This run uses the ASAP7 PDK with modified .lib files. The gates' delay, capacitance and power values were changed, so the results differ from those of the original ASAP7. The other PDK files (.lef, .gds, wire RC) are unchanged.

===== config.mk =====
export PLATFORM = asap7
export DESIGN_NAME = voice_phase_sequencer
export DESIGN_NICKNAME = d
export VERILOG_FILES = /design/src/rtl/voice_phase_sequencer.sv
export SDC_FILE = /design/constraint.sdc
export NUM_CORES = 2
export LEC_CHECK = 0
export BUFFER_PORTS_ARGS = -buffer_cell BUFx2_ASAP7_75t_R
export CELL_PAD_IN_SITES_DETAIL_PLACEMENT = 0
export CELL_PAD_IN_SITES_GLOBAL_PLACEMENT = 1
export CORE_MARGIN = 0.75
export CORE_UTILIZATION = 45
export CORNER = TC
export DETAILED_ROUTE_END_ITERATION = 10
export PLACE_DENSITY_LB_ADDON = 0.2
export SYNTH_ARGS = -nofsm -noshare
export SYNTH_HDL_FRONTEND = slang
export SYNTH_SLANG_ARGS = --single-unit
export TC_NLDM_LIB_FILES = /design/modified/asap7sc7p5t_AO_RVT_TT_nldm_211120.lib /design/modified/asap7sc7p5t_INVBUF_RVT_TT_nldm_220122.lib /design/modified/asap7sc7p5t_OA_RVT_TT_nldm_211120.lib /design/modified/asap7sc7p5t_SIMPLE_RVT_TT_nldm_211120.lib /design/modified/asap7sc7p5t_SEQ_RVT_TT_nldm_220123.lib

===== constraint.sdc =====
# times in ps, capacitances in fF
create_clock -name clk_in -period 1110 [get_ports clk_in]
set_input_delay 166.5 -clock clk_in [delete_from_list [all_inputs] [get_ports clk_in]]
set_output_delay 166.5 -clock clk_in [all_outputs]
set_load 5 [all_outputs]

===== src/rtl/voice_phase_sequencer.sv =====
// Time-multiplexed phase accumulator for all synth voices.
// One shared adder walks the voices per sample tick and streams phases out.
module voice_phase_sequencer #(
  parameter int NUM_VOICES = 24,
  parameter int PHASE_W    = 32,
  parameter int IDX_W      = 5
) (
  input  logic                  clk_in,
  input  logic                  rst_in,
  input  logic                  sample_tick_in,
  input  logic [NUM_VOICES-1:0] gate_in,
  input  logic                  cfg_we_in,
  input  logic [IDX_W-1:0]      cfg_addr_in,
  input  logic [PHASE_W-1:0]    cfg_data_in,
  output logic [PHASE_W-1:0]    phase_out,
  output logic [IDX_W-1:0]      voice_out,
  output logic                  valid_out,
  input  logic                  ready_in,
  output logic                  frame_done_out,
  output logic                  busy_out,
  output logic                  overrun_out
);

  typedef enum logic [1:0] {IDLE, SCAN, EMIT, DONE} state_t;

  localparam logic [IDX_W-1:0] LAST_IDX = IDX_W'(NUM_VOICES - 1);

  state_t               state, state_d;
  logic [IDX_W-1:0]     idx, idx_d, idx_nxt;
  logic [NUM_VOICES-1:0] gate_q;
  logic [PHASE_W-1:0]   phase_q [NUM_VOICES];
  logic [PHASE_W-1:0]   inc_q   [NUM_VOICES];
  logic                 load, clear, emit, adv, last;

  assign last           = (idx == LAST_IDX);
  assign idx_nxt        = idx + IDX_W'(1);
  assign busy_out       = (state != IDLE);
  assign frame_done_out = (state == DONE);

  always_comb begin
    state_d = state;
    idx_d   = idx;
    load    = 1'b0;
    clear   = 1'b0;
    emit    = 1'b0;
    adv     = 1'b0;
    unique case (state)
      IDLE: begin
        if (sample_tick_in) begin
          load    = 1'b1;
          idx_d   = '0;
          state_d = SCAN;
        end
      end
      SCAN: begin
        if (gate_q[idx]) begin
          emit    = 1'b1;
          state_d = EMIT;
        end else begin
          clear = 1'b1;
          if (last) state_d = DONE;
          else      idx_d   = idx_nxt;
        end
      end
      EMIT: begin
        if (valid_out && ready_in) begin
          adv = 1'b1;
          if (last) state_d = DONE;
          else begin
            idx_d   = idx_nxt;
            state_d = SCAN;
          end
        end
      end
      DONE:    state_d = IDLE;
      default: state_d = IDLE;
    endcase
  end

  always_ff @(posedge clk_in) begin
    if (rst_in) begin
      state       <= IDLE;
      idx         <= '0;
      gate_q      <= '0;
      phase_out   <= '0;
      voice_out   <= '0;
      valid_out   <= 1'b0;
      overrun_out <= 1'b0;
    end else begin
      state <= state_d;
      idx   <= idx_d;
      if (load) gate_q <= gate_in;
      if (emit) begin
        phase_out <= phase_q[idx];
        voice_out <= idx;
        valid_out <= 1'b1;
      end
      if (adv) valid_out <= 1'b0;
      // Ticks are never queued; a tick during any busy state is lost.
      if (sample_tick_in && state != IDLE) overrun_out <= 1'b1;
    end
  end

  always_ff @(posedge clk_in) begin
    if (rst_in) begin
      for (int i = 0; i < NUM_VOICES; i++) phase_q[i] <= '0;
    end else if (clear) begin
      phase_q[idx] <= '0;
    end else if (adv) begin
      phase_q[idx] <= phase_q[idx] + inc_q[idx];
    end
  end

  always_ff @(posedge clk_in) begin
    if (rst_in) begin
      for (int i = 0; i < NUM_VOICES; i++) inc_q[i] <= '0;
    end else if (cfg_we_in && cfg_addr_in <= LAST_IDX) begin
      inc_q[cfg_addr_in] <= cfg_data_in;
    end
  end

endmodule


===== asap7_excerpts/config.mk =====
# Some lines of asap7/config.mk
# A value set with ?= is a default, which the design's own settings replace.
export DONT_USE_CELLS          = *x1p*_ASAP7* *xp*_ASAP7*
export DONT_USE_CELLS          += SDF* ICG*
export IO_PLACER_H             ?= M4
export IO_PLACER_V             ?= M5
export PLACE_DENSITY ?= 0.60
export MIN_ROUTING_LAYER       ?= M2
export MIN_CLK_ROUTING_LAYER   ?= M4
export MAX_ROUTING_LAYER       ?= M7

===== asap7_excerpts/tech.lef =====
# Some lines of asap7/lef/asap7_tech_1x_201209.lef
LAYER M1
  TYPE ROUTING ;
  DIRECTION VERTICAL ;
  PITCH 0.036 ;
  WIDTH 0.018 ;
END M1
LAYER M2
  TYPE ROUTING ;
  DIRECTION HORIZONTAL ;
  WIDTH 0.018 ;
  PITCH 0.045 0.036 ;
END M2
LAYER M3
  TYPE ROUTING ;
  DIRECTION VERTICAL ;
  PITCH 0.036 ;
  WIDTH 0.018 ;
END M3
LAYER M4
  TYPE ROUTING ;
  DIRECTION HORIZONTAL ;
  PITCH 0.048 ;
  WIDTH 0.024 ;
END M4
LAYER M5
  TYPE ROUTING ;
  DIRECTION VERTICAL ;
  PITCH 0.048 ;
  WIDTH 0.024 ;
END M5
LAYER M6
  TYPE ROUTING ;
  DIRECTION HORIZONTAL ;
  PITCH 0.064 ;
  WIDTH 0.032 ;
END M6
LAYER M7
  TYPE ROUTING ;
  DIRECTION VERTICAL ;
  PITCH 0.064 ;
  WIDTH 0.032 ;
  TYPE ROUTING ;
  DIRECTION VERTICAL ;
END M7
# Some lines of asap7/lef/asap7sc7p5t_28_R_1x_220121a.lef
SITE asap7sc7p5t
  CLASS CORE ;
  SIZE 0.054 BY 0.270 ;
END asap7sc7p5t

===== asap7_excerpts/setRC.tcl =====
# Some lines of asap7/setRC.tcl
# Resistance in kohm and capacitance in fF, per um of wire. Final timing uses extracted values instead.
set_layer_rc -layer M2 -resistance 4.62311E-02 -capacitance 1.84542E-01
set_layer_rc -layer M3 -resistance 3.63251E-02 -capacitance 1.53955E-01
set_layer_rc -layer M4 -resistance 2.03083E-02 -capacitance 1.89434E-01
set_layer_rc -layer M5 -resistance 1.93005E-02 -capacitance 1.71593E-01
set_layer_rc -layer M6 -resistance 1.18619E-02 -capacitance 1.76146E-01
set_layer_rc -layer M7 -resistance 1.25311E-02 -capacitance 1.47030E-01
set_wire_rc -signal -resistance 3.23151E-02 -capacitance 1.73323E-01
set_wire_rc -clock -resistance 5.13971E-02 -capacitance 1.44549E-01

===== asap7_excerpts/modified/cells.lib =====
/* Modified .lib (not the original ASAP7 values) */
/* An excerpt, not the whole library; the values are the modified ones that the flow read. Cells:
   for some kinds of gate, the type with the most instances after synthesis. It also covers part of
   the worst setup path after layout. Delay tables are given for some arcs of that path, cut to the
   rows and columns near its slews and loads. Of an arc's conditions, only those that set its delay
   on the path are kept. The other tables are samples, cut to their first index points. Units and
   nominal conditions, the same in each file, are given once. Everything else is left out. */
/* /design/modified/asap7sc7p5t_AO_RVT_TT_nldm_211120.lib (modified) */
library (asap7sc7p5t_AO_RVT_TT_nldm_211120) {
  delay_model : table_lookup;
  capacitive_load_unit (1,ff);
  leakage_power_unit : "1pW";
  time_unit : "1ps";
  voltage_unit : "1V";
  nom_voltage : 0.7;
  lu_table_template (delay_template_7x7_x1) {
    variable_1 : input_net_transition;
    variable_2 : total_output_net_capacitance;
  }
  cell (AO211x2_ASAP7_75t_R) {
    area : 0.23328;
    pin (Y) {
      direction : output;
      function : "(A1 * A2) + (B) + (C)";
      timing () {
        related_pin : "B";
        timing_sense : positive_unate;
        timing_type : combinational;
        when : "(A1 * !A2 * !C)";
        cell_fall (delay_template_7x7_x1) {
          index_1 ("40, 80");
          index_2 ("1.44, 2.88");
          values ( \
            "43.2283, 48.0208", \
            "51.4638, 56.4522" \
          );
        }
      }
    }
    pin (A1) {
      direction : input;
      capacitance : 0.986071;
    }
    pin (A2) {
      direction : input;
      capacitance : 0.929105;
    }
    pin (B) {
      direction : input;
      capacitance : 0.893946;
    }
    pin (C) {
      direction : input;
      capacitance : 0.937257;
    }
  }
  cell (AO21x1_ASAP7_75t_R) {
    area : 0.08748;
    leakage_power () {
      value : 93.4264;
    }
    pin (Y) {
      direction : output;
      function : "(A1 * A2) + (B)";
    }
    pin (A1) {
      direction : input;
      capacitance : 0.606067;
    }
    pin (A2) {
      direction : input;
      capacitance : 0.621322;
    }
    pin (B) {
      direction : input;
      capacitance : 0.622103;
    }
  }
}
/* /design/modified/asap7sc7p5t_INVBUF_RVT_TT_nldm_220122.lib (modified) */
library (asap7sc7p5t_INVBUF_RVT_TT_nldm_211120) {
  lu_table_template (delay_template_7x7_x1) {
    variable_1 : input_net_transition;
    variable_2 : total_output_net_capacitance;
  }
  power_lut_template (power_template_7x7_x1) {
    variable_1 : input_transition_time;
    variable_2 : total_output_net_capacitance;
  }
  cell (BUFx2_ASAP7_75t_R) {
    area : 0.0729;
    leakage_power () {
      value : 95.4982;
    }
    pin (Y) {
      direction : output;
      function : "A";
      internal_power () {
        related_pin : "A";
        rise_power (power_template_7x7_x1) {
          index_1 ("5, 10");
          index_2 ("1.44, 2.88");
          values ( \
            "0.264165, 0.276798", \
            "0.258625, 0.270209" \
          );
        }
      }
    }
    pin (A) {
      direction : input;
      capacitance : 0.587707;
    }
  }
  cell (BUFx6f_ASAP7_75t_R) {
    area : 0.1458;
    pin (Y) {
      direction : output;
      function : "A";
      timing () {
        related_pin : "A";
        timing_sense : positive_unate;
        timing_type : combinational;
        cell_fall (delay_template_7x7_x1) {
          index_1 ("80, 160");
          index_2 ("5.76, 11.52");
          values ( \
            "46.8794, 51.8749", \
            "61.0771, 66.5392" \
          );
        }
      }
    }
    pin (A) {
      direction : input;
      capacitance : 1.32316;
    }
  }
  cell (INVx1_ASAP7_75t_R) {
    area : 0.04374;
    leakage_power () {
      value : 50.1356;
    }
    pin (Y) {
      direction : output;
      function : "!A";
      timing () {
        related_pin : "A";
        timing_sense : negative_unate;
        timing_type : combinational;
        cell_fall (delay_template_7x7_x1) {
          index_1 ("80, 160");
          index_2 ("1.44, 2.88, 5.76");
          values ( \
            "33.6794, 47.1392, 66.9423", \
            "44.3592, 62.999, 90.4942" \
          );
        }
      }
    }
    pin (A) {
      direction : input;
      capacitance : 0.626127;
    }
  }
}
/* /design/modified/asap7sc7p5t_OA_RVT_TT_nldm_211120.lib (modified) */
library (asap7sc7p5t_OA_RVT_TT_nldm_211120) {
  lu_table_template (delay_template_7x7_x1) {
    variable_1 : input_net_transition;
    variable_2 : total_output_net_capacitance;
  }
  power_lut_template (power_template_7x7_x1) {
    variable_1 : input_transition_time;
    variable_2 : total_output_net_capacitance;
  }
  cell (OA211x2_ASAP7_75t_R) {
    area : 0.11664;
    pin (Y) {
      direction : output;
      function : "(A1 * B * C) + (A2 * B * C)";
      timing () {
        related_pin : "A2";
        timing_sense : positive_unate;
        timing_type : combinational;
        cell_fall (delay_template_7x7_x1) {
          index_1 ("40, 80");
          index_2 ("1.44, 2.88, 5.76");
          values ( \
            "79.8135, 87.1553, 99.1044", \
            "100.193, 107.911, 120.193" \
          );
        }
      }
    }
    pin (A1) {
      direction : input;
      capacitance : 0.590591;
    }
    pin (A2) {
      direction : input;
      capacitance : 0.625459;
    }
    pin (B) {
      direction : input;
      capacitance : 0.476513;
    }
    pin (C) {
      direction : input;
      capacitance : 0.489389;
    }
  }
  cell (OAI21x1_ASAP7_75t_R) {
    area : 0.11664;
    leakage_power () {
      value : 65.84;
    }
    pin (Y) {
      direction : output;
      function : "(!A1 * !A2) + (!B)";
      internal_power () {
        related_pin : "B";
        when : "(!A1 * A2)";
        rise_power (power_template_7x7_x1) {
          index_1 ("5, 10, 20");
          index_2 ("0.72, 1.44, 2.88");
          values ( \
            "0.510024, 0.515502, 0.524304", \
            "0.495168, 0.505089, 0.508695", \
            "0.488712, 0.491611, 0.503049" \
          );
        }
      }
    }
    pin (A1) {
      direction : input;
      capacitance : 1.346;
    }
    pin (A2) {
      direction : input;
      capacitance : 1.15252;
    }
    pin (B) {
      direction : input;
      capacitance : 1.51333;
    }
  }
}
/* /design/modified/asap7sc7p5t_SIMPLE_RVT_TT_nldm_211120.lib (modified) */
library (asap7sc7p5t_SIMPLE_RVT_TT_nldm_211120) {
  lu_table_template (delay_template_7x7_x1) {
    variable_1 : input_net_transition;
    variable_2 : total_output_net_capacitance;
  }
  cell (AND2x2_ASAP7_75t_R) {
    area : 0.08748;
    leakage_power () {
      value : 112.34;
    }
    pin (Y) {
      direction : output;
      function : "(A * B)";
    }
    pin (A) {
      direction : input;
      capacitance : 0.45916;
    }
    pin (B) {
      direction : input;
      capacitance : 0.500006;
    }
  }
  cell (AND4x1_ASAP7_75t_R) {
    area : 0.10206;
    pin (Y) {
      direction : output;
      function : "(A * B * C * D)";
      timing () {
        related_pin : "B";
        timing_sense : positive_unate;
        timing_type : combinational;
        cell_fall (delay_template_7x7_x1) {
          index_1 ("10, 20");
          index_2 ("1.44, 2.88");
          values ( \
            "23.1568, 29.0336", \
            "27.2705, 33.1315" \
          );
        }
      }
    }
    pin (A) {
      direction : input;
      capacitance : 0.564889;
    }
    pin (B) {
      direction : input;
      capacitance : 0.524895;
    }
    pin (C) {
      direction : input;
      capacitance : 0.521839;
    }
    pin (D) {
      direction : input;
      capacitance : 0.53939;
    }
  }
  cell (FAx1_ASAP7_75t_R) {
    area : 0.20412;
    pin (CON) {
      direction : output;
      function : "(!A * !B) + (!A * !CI) + (!B * !CI)";
      timing () {
        related_pin : "CI";
        timing_sense : negative_unate;
        timing_type : combinational;
        when : "(!A * B)";
        cell_rise (delay_template_7x7_x1) {
          index_1 ("40, 80");
          index_2 ("1.44, 2.88");
          values ( \
            "53.02, 70.0363", \
            "69.5235, 89.7335" \
          );
        }
      }
    }
    pin (SN) {
      direction : output;
      function : "(A * B * !CI) + (A * !B * CI) + (!A * B * CI) + (!A * !B * !CI)";
    }
    pin (A) {
      direction : input;
      capacitance : 1.97312;
    }
    pin (B) {
      direction : input;
      capacitance : 2.15645;
    }
    pin (CI) {
      direction : input;
      capacitance : 1.61402;
    }
  }
  cell (MAJx2_ASAP7_75t_R) {
    area : 0.13122;
    leakage_power () {
      value : 171.078;
    }
    pin (Y) {
      direction : output;
      function : "(A * B) + (A * C) + (B * C)";
    }
    pin (A) {
      direction : input;
      capacitance : 0.645427;
    }
    pin (B) {
      direction : input;
      capacitance : 1.21793;
    }
    pin (C) {
      direction : input;
      capacitance : 1.03573;
    }
  }
  cell (NAND2x1_ASAP7_75t_R) {
    area : 0.08748;
    leakage_power () {
      value : 75.7255;
    }
    pin (Y) {
      direction : output;
      function : "(!A) + (!B)";
    }
    pin (A) {
      direction : input;
      capacitance : 1.16842;
    }
    pin (B) {
      direction : input;
      capacitance : 1.16859;
    }
  }
  cell (NAND2x2_ASAP7_75t_R) {
    area : 0.1458;
    pin (Y) {
      direction : output;
      function : "(!A) + (!B)";
      timing () {
        related_pin : "B";
        timing_sense : negative_unate;
        timing_type : combinational;
        cell_fall (delay_template_7x7_x1) {
          index_1 ("20, 40");
          index_2 ("5.76, 11.52, 23.04");
          values ( \
            "21.9939, 32.0791, 52.5295", \
            "28.7057, 40.5011, 60.8369" \
          );
        }
      }
    }
    pin (A) {
      direction : input;
      capacitance : 2.26802;
    }
    pin (B) {
      direction : input;
      capacitance : 2.40663;
    }
  }
  cell (NOR2x1_ASAP7_75t_R) {
    area : 0.08748;
    leakage_power () {
      value : 41.0314;
    }
    pin (Y) {
      direction : output;
      function : "(!A * !B)";
      timing () {
        related_pin : "A";
        timing_sense : negative_unate;
        timing_type : combinational;
        cell_rise (delay_template_7x7_x1) {
          index_1 ("5, 10, 20");
          index_2 ("0.72, 1.44");
          values ( \
            "13.5794, 17.6844", \
            "15.7793, 19.9168", \
            "19.2723, 23.8761" \
          );
        }
      }
    }
    pin (A) {
      direction : input;
      capacitance : 1.19162;
    }
    pin (B) {
      direction : input;
      capacitance : 1.21044;
    }
  }
  cell (OR3x1_ASAP7_75t_R) {
    area : 0.08748;
    leakage_power () {
      value : 86.9321;
    }
    pin (Y) {
      direction : output;
      function : "(A) + (B) + (C)";
      timing () {
        related_pin : "A";
        timing_sense : positive_unate;
        timing_type : combinational;
        cell_rise (delay_template_7x7_x1) {
          index_1 ("5, 10");
          index_2 ("0.72, 1.44, 2.88");
          values ( \
            "15.0343, 18.4924, 25.0642", \
            "16.9279, 20.3794, 26.9616" \
          );
        }
      }
    }
    pin (A) {
      direction : input;
      capacitance : 0.786707;
    }
    pin (B) {
      direction : input;
      capacitance : 0.735572;
    }
    pin (C) {
      direction : input;
      capacitance : 0.735953;
    }
  }
  cell (XNOR2x2_ASAP7_75t_R) {
    area : 0.16038;
    leakage_power () {
      value : 184.499;
    }
    pin (Y) {
      direction : output;
      function : "(A * B) + (!A * !B)";
      timing () {
        related_pin : "B";
        timing_sense : negative_unate;
        timing_type : combinational;
        when : "!A";
        cell_rise (delay_template_7x7_x1) {
          index_1 ("20, 40, 80");
          index_2 ("2.88, 5.76");
          values ( \
            "63.048, 73.5642", \
            "71.6996, 82.2115", \
            "83.6775, 94.1223" \
          );
        }
      }
    }
    pin (A) {
      direction : input;
      capacitance : 0.924022;
    }
    pin (B) {
      direction : input;
      capacitance : 0.893331;
    }
  }
}
/* /design/modified/asap7sc7p5t_SEQ_RVT_TT_nldm_220123.lib (modified) */
library (asap7sc7p5t_SEQ_RVT_TT_nldm_220123) {
  lu_table_template (delay_template_7x7) {
    variable_1 : input_net_transition;
    variable_2 : total_output_net_capacitance;
  }
  power_lut_template (passive_power_template_7x1) {
    variable_1 : input_transition_time;
  }
  cell (DFFHQNx1_ASAP7_75t_R) {
    area : 0.2916;
    leakage_power () {
      value : 112.571;
    }
    pin (QN) {
      direction : output;
      function : "IQN";
    }
    pin (CLK) {
      direction : input;
      capacitance : 0.693115;
      internal_power () {
        when : "(!D * !QN)";
        fall_power (passive_power_template_7x1) {
          index_1 ("5, 10, 20");
          values ( \
            "0.671389, 0.667374, 0.660472" \
          );
        }
      }
    }
    pin (D) {
      direction : input;
      capacitance : 0.81588;
    }
    ff (IQN,IQNN) {
      clocked_on : "CLK";
      next_state : "!D";
    }
  }
  cell (DFFHQNx3_ASAP7_75t_R) {
    area : 0.32076;
    pin (QN) {
      direction : output;
      function : "IQN";
      timing () {
        related_pin : "CLK";
        timing_sense : non_unate;
        timing_type : rising_edge;
        cell_fall (delay_template_7x7) {
          index_1 ("20, 40, 80");
          index_2 ("1.44, 2.88, 5.76");
          values ( \
            "124.462, 133.139, 147.008", \
            "134.481, 143.156, 157.023", \
            "148.287, 156.921, 170.765" \
          );
        }
      }
    }
    pin (CLK) {
      direction : input;
      capacitance : 0.693883;
    }
    pin (D) {
      direction : input;
      capacitance : 0.815673;
    }
    ff (IQN,IQNN) {
      clocked_on : "CLK";
      next_state : "!D";
    }
  }
}

(results with the modified .lib)
---- Word-level counts from Yosys, hierarchy flattened ----
Memory sizes are Yosys's and may differ from the RTL's. A register that Yosys moved wholly into a read port is not among the register bits.
Cells that the tools add are included.
operators by class
  add/subtract/negate cells ............... 2
  $mul .................................... 0
  divide/modulo/power cells ............... 0
  order comparisons ....................... 2
  equality and inequality tests ........... 8
  shift-type cells ........................ 0
  muxes and demuxes ....................... 44
  bitwise operators ....................... 1
  reductions and logical operators ........ 11
operators with widths
  operator                                                                       number
  32-bit 2-to-1 mux                                                              3
  32-bit OR reduction                                                            2
  5-bit 2-to-1 mux                                                               10
  32-bit adder                                                                   1
  1-bit 2-to-1 mux                                                               23
  5-bit one-hot mux with 3 select lines                                          1
  2-bit 2-to-1 mux                                                               5
  2-bit one-hot mux with 4 select lines                                          1
  5-bit by 6-bit less-than comparator with 1-bit output (second input constant)  1
  2-bit inequality test (second input constant)                                  3
  5-bit by 1-bit adder with 5-bit output (second input constant)                 1
  1-bit binary-select mux with 5-bit select                                      1
  5-bit == test (second input constant)                                          1
  5-bit <= comparator (second input constant)                                    1
  2-bit == test (second input constant)                                          2
  4-bit AND reduction                                                            1
  1-bit logical AND                                                              3
  3-bit inequality test (second input constant)                                  1
  3-bit AND reduction                                                            1
  3-bit nonzero test                                                             1
  2-bit by 1-bit == test with 1-bit output (second input constant)               1
  2-bit zero test                                                                1
  2-bit nonzero test                                                             1
  2-bit OR reduction                                                             1
  1-bit OR                                                                       1
word-level totals
  register bits after elaboration ......... 70
  bits in latches ......................... 0
  memory bits (writable) .................. 1536
  ROM bits ................................ 0
  bits of input ports ..................... 66
  output and inout port bits .............. 41
  memories ................................ 2
memory list
  memory   depth  width  rd ports  clocked after memory_dff  wr ports  line  RTL
  inc_q    24     32     1         1                         24        32    logic [PHASE_W-1:0] inc_q [NUM_VOICES];
  phase_q  24     32     1         1                         24        31    logic [PHASE_W-1:0] phase_q [NUM_VOICES];

---- Longest topological paths before layout ----
  depth after elaboration ................. 10
  gate-level depth with buffers ........... 22
  gate-level depth less buffers ........... 16

---- Worst setup path before layout ----
Ideal clock, no wire load.
  path type ............................... reg2reg
  start ................................... register (tool-made name)
  end ..................................... memory phase_q[28][20]
  setup time .............................. 28.4 ps
  arrival ................................. 1061.4 ps
  data required time ...................... 1081.6 ps
  slack ................................... 20.2 ps
  cell stages (with the launch flop) ...... 21
  buffers on the path ..................... 5
  clock period less this slack ............ 1089.8 ps
  cells stage by stage .................... DFFHQNx1 BUFx12f BUFx6f BUFx3 BUFx3 OA211x2 OR3x1 AO33x2 AO221x1 AND2x2 FAx1 INVx1 AO211x2 AND4x1 OA211x2 OA211x2 AO21x2 XNOR2x2 NAND2x2 BUFx12f OAI21x1
RTL lines
  element           line
  end: declaration  31

---- The excerpt's cells in the synthesized netlist ----
instances and area
  cell type         number  area (sq um)
  DFFHQNx1          1867    544.417
  OAI21x1           1291    150.582
  BUFx2             893     65.100
  INVx1             891     38.972
  OR3x1             733     64.123
  NAND2x1           731     63.948
  OA211x2           718     83.748
  AO21x1            577     50.476
  AND2x2            400     34.992
  NOR2x1            142     12.422
  XNOR2x2           46      7.377
  BUFx6f            23      3.353
  MAJx2             19      2.493
  AND4x1            17      1.735
  AO211x2           14      3.266
  NAND2x2           5       0.729
  FAx1              1       0.204
  other types (32)  1971    222.535
  total             10339   1350.472

---- Slew, load and delay along the final worst setup path ----
Extracted parasitics: loads include the wires, and delays are computed at the effective capacitance, not at the whole load.
launch
  path type ............................... reg2reg
  clock arrival at the launching flip-flop .. 160.9 ps
arcs
  cell type  timing arc  edge in and out  wire delay to the input (ps)  slew at the input (ps)  fanout  load capacitance (fF)  arc delay (ps)
  DFFHQNx3   CLK -> QN   rise -> fall     0.0                           21.7                    2       2.20                   129.9
  BUFx3      A -> Y      fall -> fall     0.1                           51.5                    1       1.43                   37.7
  BUFx10     A -> Y      fall -> fall     0.1                           11.9                    37      33.78                  32.5
  OA211x2    C -> Y      fall -> fall     35.8                          116.5                   1       0.94                   136.9
  OA21x2     A2 -> Y     fall -> fall     0.1                           31.0                    1       0.98                   57.3
  AO21x1     B -> Y      fall -> fall     0.1                           18.8                    1       0.84                   33.7
  AO21x1     A2 -> Y     fall -> fall     0.1                           18.6                    1       1.45                   35.2
  OA21x2     A2 -> Y     fall -> fall     0.3                           21.9                    2       4.78                   67.2
  FAx1       CI -> CON   fall -> rise     1.5                           48.9                    2       2.14                   65.2
  INVx1      A -> Y      rise -> fall     0.3                           91.3                    2       1.74                   38.1
  AO211x2    B -> Y      fall -> fall     0.1                           44.8                    2       1.32                   43.8
  AND4x1     B -> Y      fall -> fall     0.1                           14.9                    2       1.70                   26.1
  OA211x2    A1 -> Y     fall -> fall     0.3                           18.8                    3       3.08                   73.8
  OA211x2    A2 -> Y     fall -> fall     0.5                           40.0                    2       1.40                   79.6
  AO21x2     A1 -> Y     fall -> fall     0.0                           28.4                    4       3.61                   49.5
  XNOR2x2    B -> Y      fall -> rise     0.2                           26.7                    2       3.55                   68.2
  NAND2x2    B -> Y      rise -> fall     0.4                           38.8                    5       10.83                  36.7
  BUFx6f     A -> Y      fall -> fall     5.4                           84.7                    6       9.28                   49.8
  OAI21x1    A1 -> Y     fall -> rise     2.4                           24.9                    1       0.88                   31.6
end of the path
  arrival ................................. 1301.6 ps
  data required time ...................... 1222.0 ps
  slack ................................... -79.6 ps

(results with the modified .lib)
==> qor.yml <==
run_status: "finished, violations left"
failed_checks: "slew limit, setup timing"
firstDrtPassIters: 6
grt_use_total: 0.149
synth_cell_type_count: 49
grt-ovfl-total: 0
grt_use_m2: 0.354
synth_warnings: 3
detailedPlace.worstSlack_ps: -37.0
criticalPathCategory: "flop to flop"
share_clk_of_total_power: 0.454
ys_ff_latch: 1867
synth_area_um2: 1350
hold_viol: 0
worst_setup_path_end_kind: "flop"
floorplan.die_area_um2: 3170
syn_area_cell_um2: 0.131
routabilityCongestion: 0.611
cts.htree.levels: 3
fin_nets: 10206
bufs_on_longest_clock_path: 4
report.final.slew_viol_count: 88
place.detailed.hpwl_mm: 26.4
synth.top_cell.area_share: 0.403
std_cell_rows: 202
cts_buffers: 117
total_leakage_power_nw: 936
final.fill_count: 14612
route.detailed.wl_per_inst_um: 3.77
busiest_grt_layer: "M2"
worst_setup_hold_path_clk_slew_ps: 22
power.ir.vdd_worst_mv: 2.12
multi_input_comb_area_um2: 683
die_x_extent_um: 56.3
path_common_cell: "OA211x2"
max-slew-margin-rel: -0.114
synthArstFlopShare: 0
fmaxAchievable_mhz: 841
antenna_cells: 0
timing.critical_path.fanout_max: 37
finalCriticalPeriod_ps: 1190
p_int_w: 0.00468
worst_min_delay_path_class: "input pin to flop"
clock_tree.root_cell: "BUFx16f"
tns_ps: -8647
start_util: 0.452
postSynthNetCount: 10406
power_density_nw_per_um2: 4320
syn_to_final_growth_pct: 6.04
final-instance-count-excl-fill: 10842
drcViolationCount: 0
cp-start-kind: "flop"
share_seq_of_total_power: 0.384
m4_usage: 0.0374
fp.coreArea_um2: 2990
rsz0062_at_grt: "true"
cts_tree: "built"
final_layout_size_suffix_gt1_frac: 0.325
register_area_share_after_synthesis: 0.403
syn-instance-count: 10339
total_switching_power_w: 0.00150
synth_top_cells_by_area: "DFFHQNx1 40%, OAI21x1 11%, OA21x2 7.0%"
die_y_um: 56.3
switching_share: 0.242
cp_data_arrival_time_ps: 1302
drv_cap: 0
critical_path_cell_sequence: "BUFx3, BUFx10, OA211x2, OA21x2, AO21x1, AO21x1, OA21x2, FAx1, INVx1, AO211x2, AND4x1, OA211x2, OA211x2, AO21x2, XNOR2x2, NAND2x2, BUFx6f, OAI21x1"
synth.largest_area_cell: "DFFHQNx1"
req_time_crit_path_ps: 1222
timing.clock.skew_ps: 25.7
setup-violations-final: 388
slew_at_the_pin_with_the_worst_max_slew_slack_ps: 356
io_pins: 107
route.antenna.remaining_nets: 0
wirelength_mm: 40.9
route.detailed.vias_per_inst: 9.33
worst_path_slowest_cell: "OA211x2"
combinationalPowerShare: 0.162
dp_cells: 10589
cell_with_the_most_instances_after_synthesis: "DFFHQNx1"
place.port_buffers: 106
grt_max_degree: 124
routed-via-count: 101127
critical_path.max_stage_delay_ps: 137
groute.layer.m3.usage: 0.313
worst_skew_pair.late_latency_ps: 170
synth_top_cells_by_count: "1,867 x DFFHQNx1, 1,291 x OAI21x1, 929 x OA21x2"
wire_length_of_the_first_global_routing_pass_mm: 56.8
cts_sinks: 1867
final.period_utilization: 1.07
regArea_um2: 545
finalWorstSetupSlack_ps: -79.6
postSynth.topFlopCell: "DFFHQNx1"
timing.reg2reg.setup_slack_ps: -80
number_of_global_route_vias_before_repair: 84003
first_iter_violations: 2437
==> layout make-up <==
type / count / area share
tap: 608 / 0.0124
clock inverter: 49 / 0.00377
timing repair buffer: 749 / 0.0578
multi-input combinational: 6511 / 0.477
sequential: 1867 / 0.380
clock buffer: 165 / 0.0409
inverter: 893 / 0.0277
==> cells by family (layout without fill, tap and decap cells) <==
group                      after synthesis  in the layout  synth area share
DFF                                   1867           1867             0.403
AOI/OAI and AO/OA                     4124           4124             0.344
buffers and inverters                 1961           1856            0.0913
and+or+nand+nor                       2294           2294             0.151
adders and majority gates               20             20           0.00200
xor gates and xnor gates                73             73           0.00867
==> through the flow <==
stage / instance area [µm²] / power (W) / hold slack (ps) / utilization
floorplan: 1350 / 0.00324 / 98.9 / -
global placement: 1360 / 0.00343 / 101 / 0.455
detailed placement: 1360 / 0.00343 / 102 / 0.455
CTS: 1430 / 0.00616 / 22.3 / 0.477
global route: 1430 / 0.00628 / 36.6 / 0.480
finish: 1430 / 0.00618 / 49.1 / 0.480
==> state kept, by name, summed over array words and instances (netlist names), named ones only <==
name         flops
valid_out        1
voice_out        5
inc_q          768
state            2
overrun_out      1
gate_q          24
phase_out       32
idx              5
phase_q       1024
==> worst max-delay path: cells and delay by family (launching register included) <==
family                     cells  cell delay, ps
xor gates and xnor gates       1              68
and+or+nand+nor                2              63
adders and majority gates      1              65
DFF                            1             130
AOI/OAI and AO/OA             10             609
buffers and inverters          4             158
==> path summary, 6_finish.rpt <==
path | from | endpoint | cells after the start
max | flop | phase_q[4][20]$_SDFFCE_PN0P_ | 18
min | rst_in | phase_out[15]$_SDFFE_PP0P_ | 2
max reg2reg | flop | phase_q[4][20]$_SDFFCE_PN0P_ | 18
min reg2reg | phase_q[25][6]$_DFFE_PP_ | phase_q[25][6]$_DFFE_PP_ | 1
==> power by group through the flow <==
| stage | registers, W | logic (W) | clock network, W |
|---|---|---|---|
| CTS | 0.00237 | 0.000975 | 0.00281 |
| detailed placement | 0.00247 | 0.000962 | 0 |
| floorplan | 0.00247 | 0.000773 | 0 |
| global placement | 0.00247 | 0.000959 | 0 |
| global route | 0.00237 | 0.00103 | 0.00287 |
| finish | 0.00237 | 0.00100 | 0.00281 |
==> per-layer routing <==
metal	vias to the layer above	routed length [µm]
M1	35545	-
M2	58394	15300
M3	6733	20300
M4	449	4510
M5	4	722
M6	2	2
M7	-	3
==> cell usage in the layout (no fill, tap or decap), types with 59 or more instances in the layout <==
cell	synthesis	final
BUFx3	124	395
BUFx24	0	110
AND2x2	400	397
OR2x2	105	104
OAI21x1	1291	1291
OA211x2	718	718
AO32x1	216	216
AOI21x1	59	59
DFFHQNx1	1867	1863
OR3x1	733	733
AND3x1	82	82
NOR2x1	142	141
INVx1	891	887
NAND2x1	731	730
BUFx2	893	106
OA21x2	929	929
BUFx6f	23	193
AO21x1	577	572
AO22x1	74	71
==> what timing repair did <==
action,in CTS,in global routing
hold buffers,0,0
setup buffers,7,20
setup endpoints to repair,225,518
pin swaps,22,78
cloned,4,6
resized for setup,39,77
Note: power is estimated with default switching activity, not from simulation.
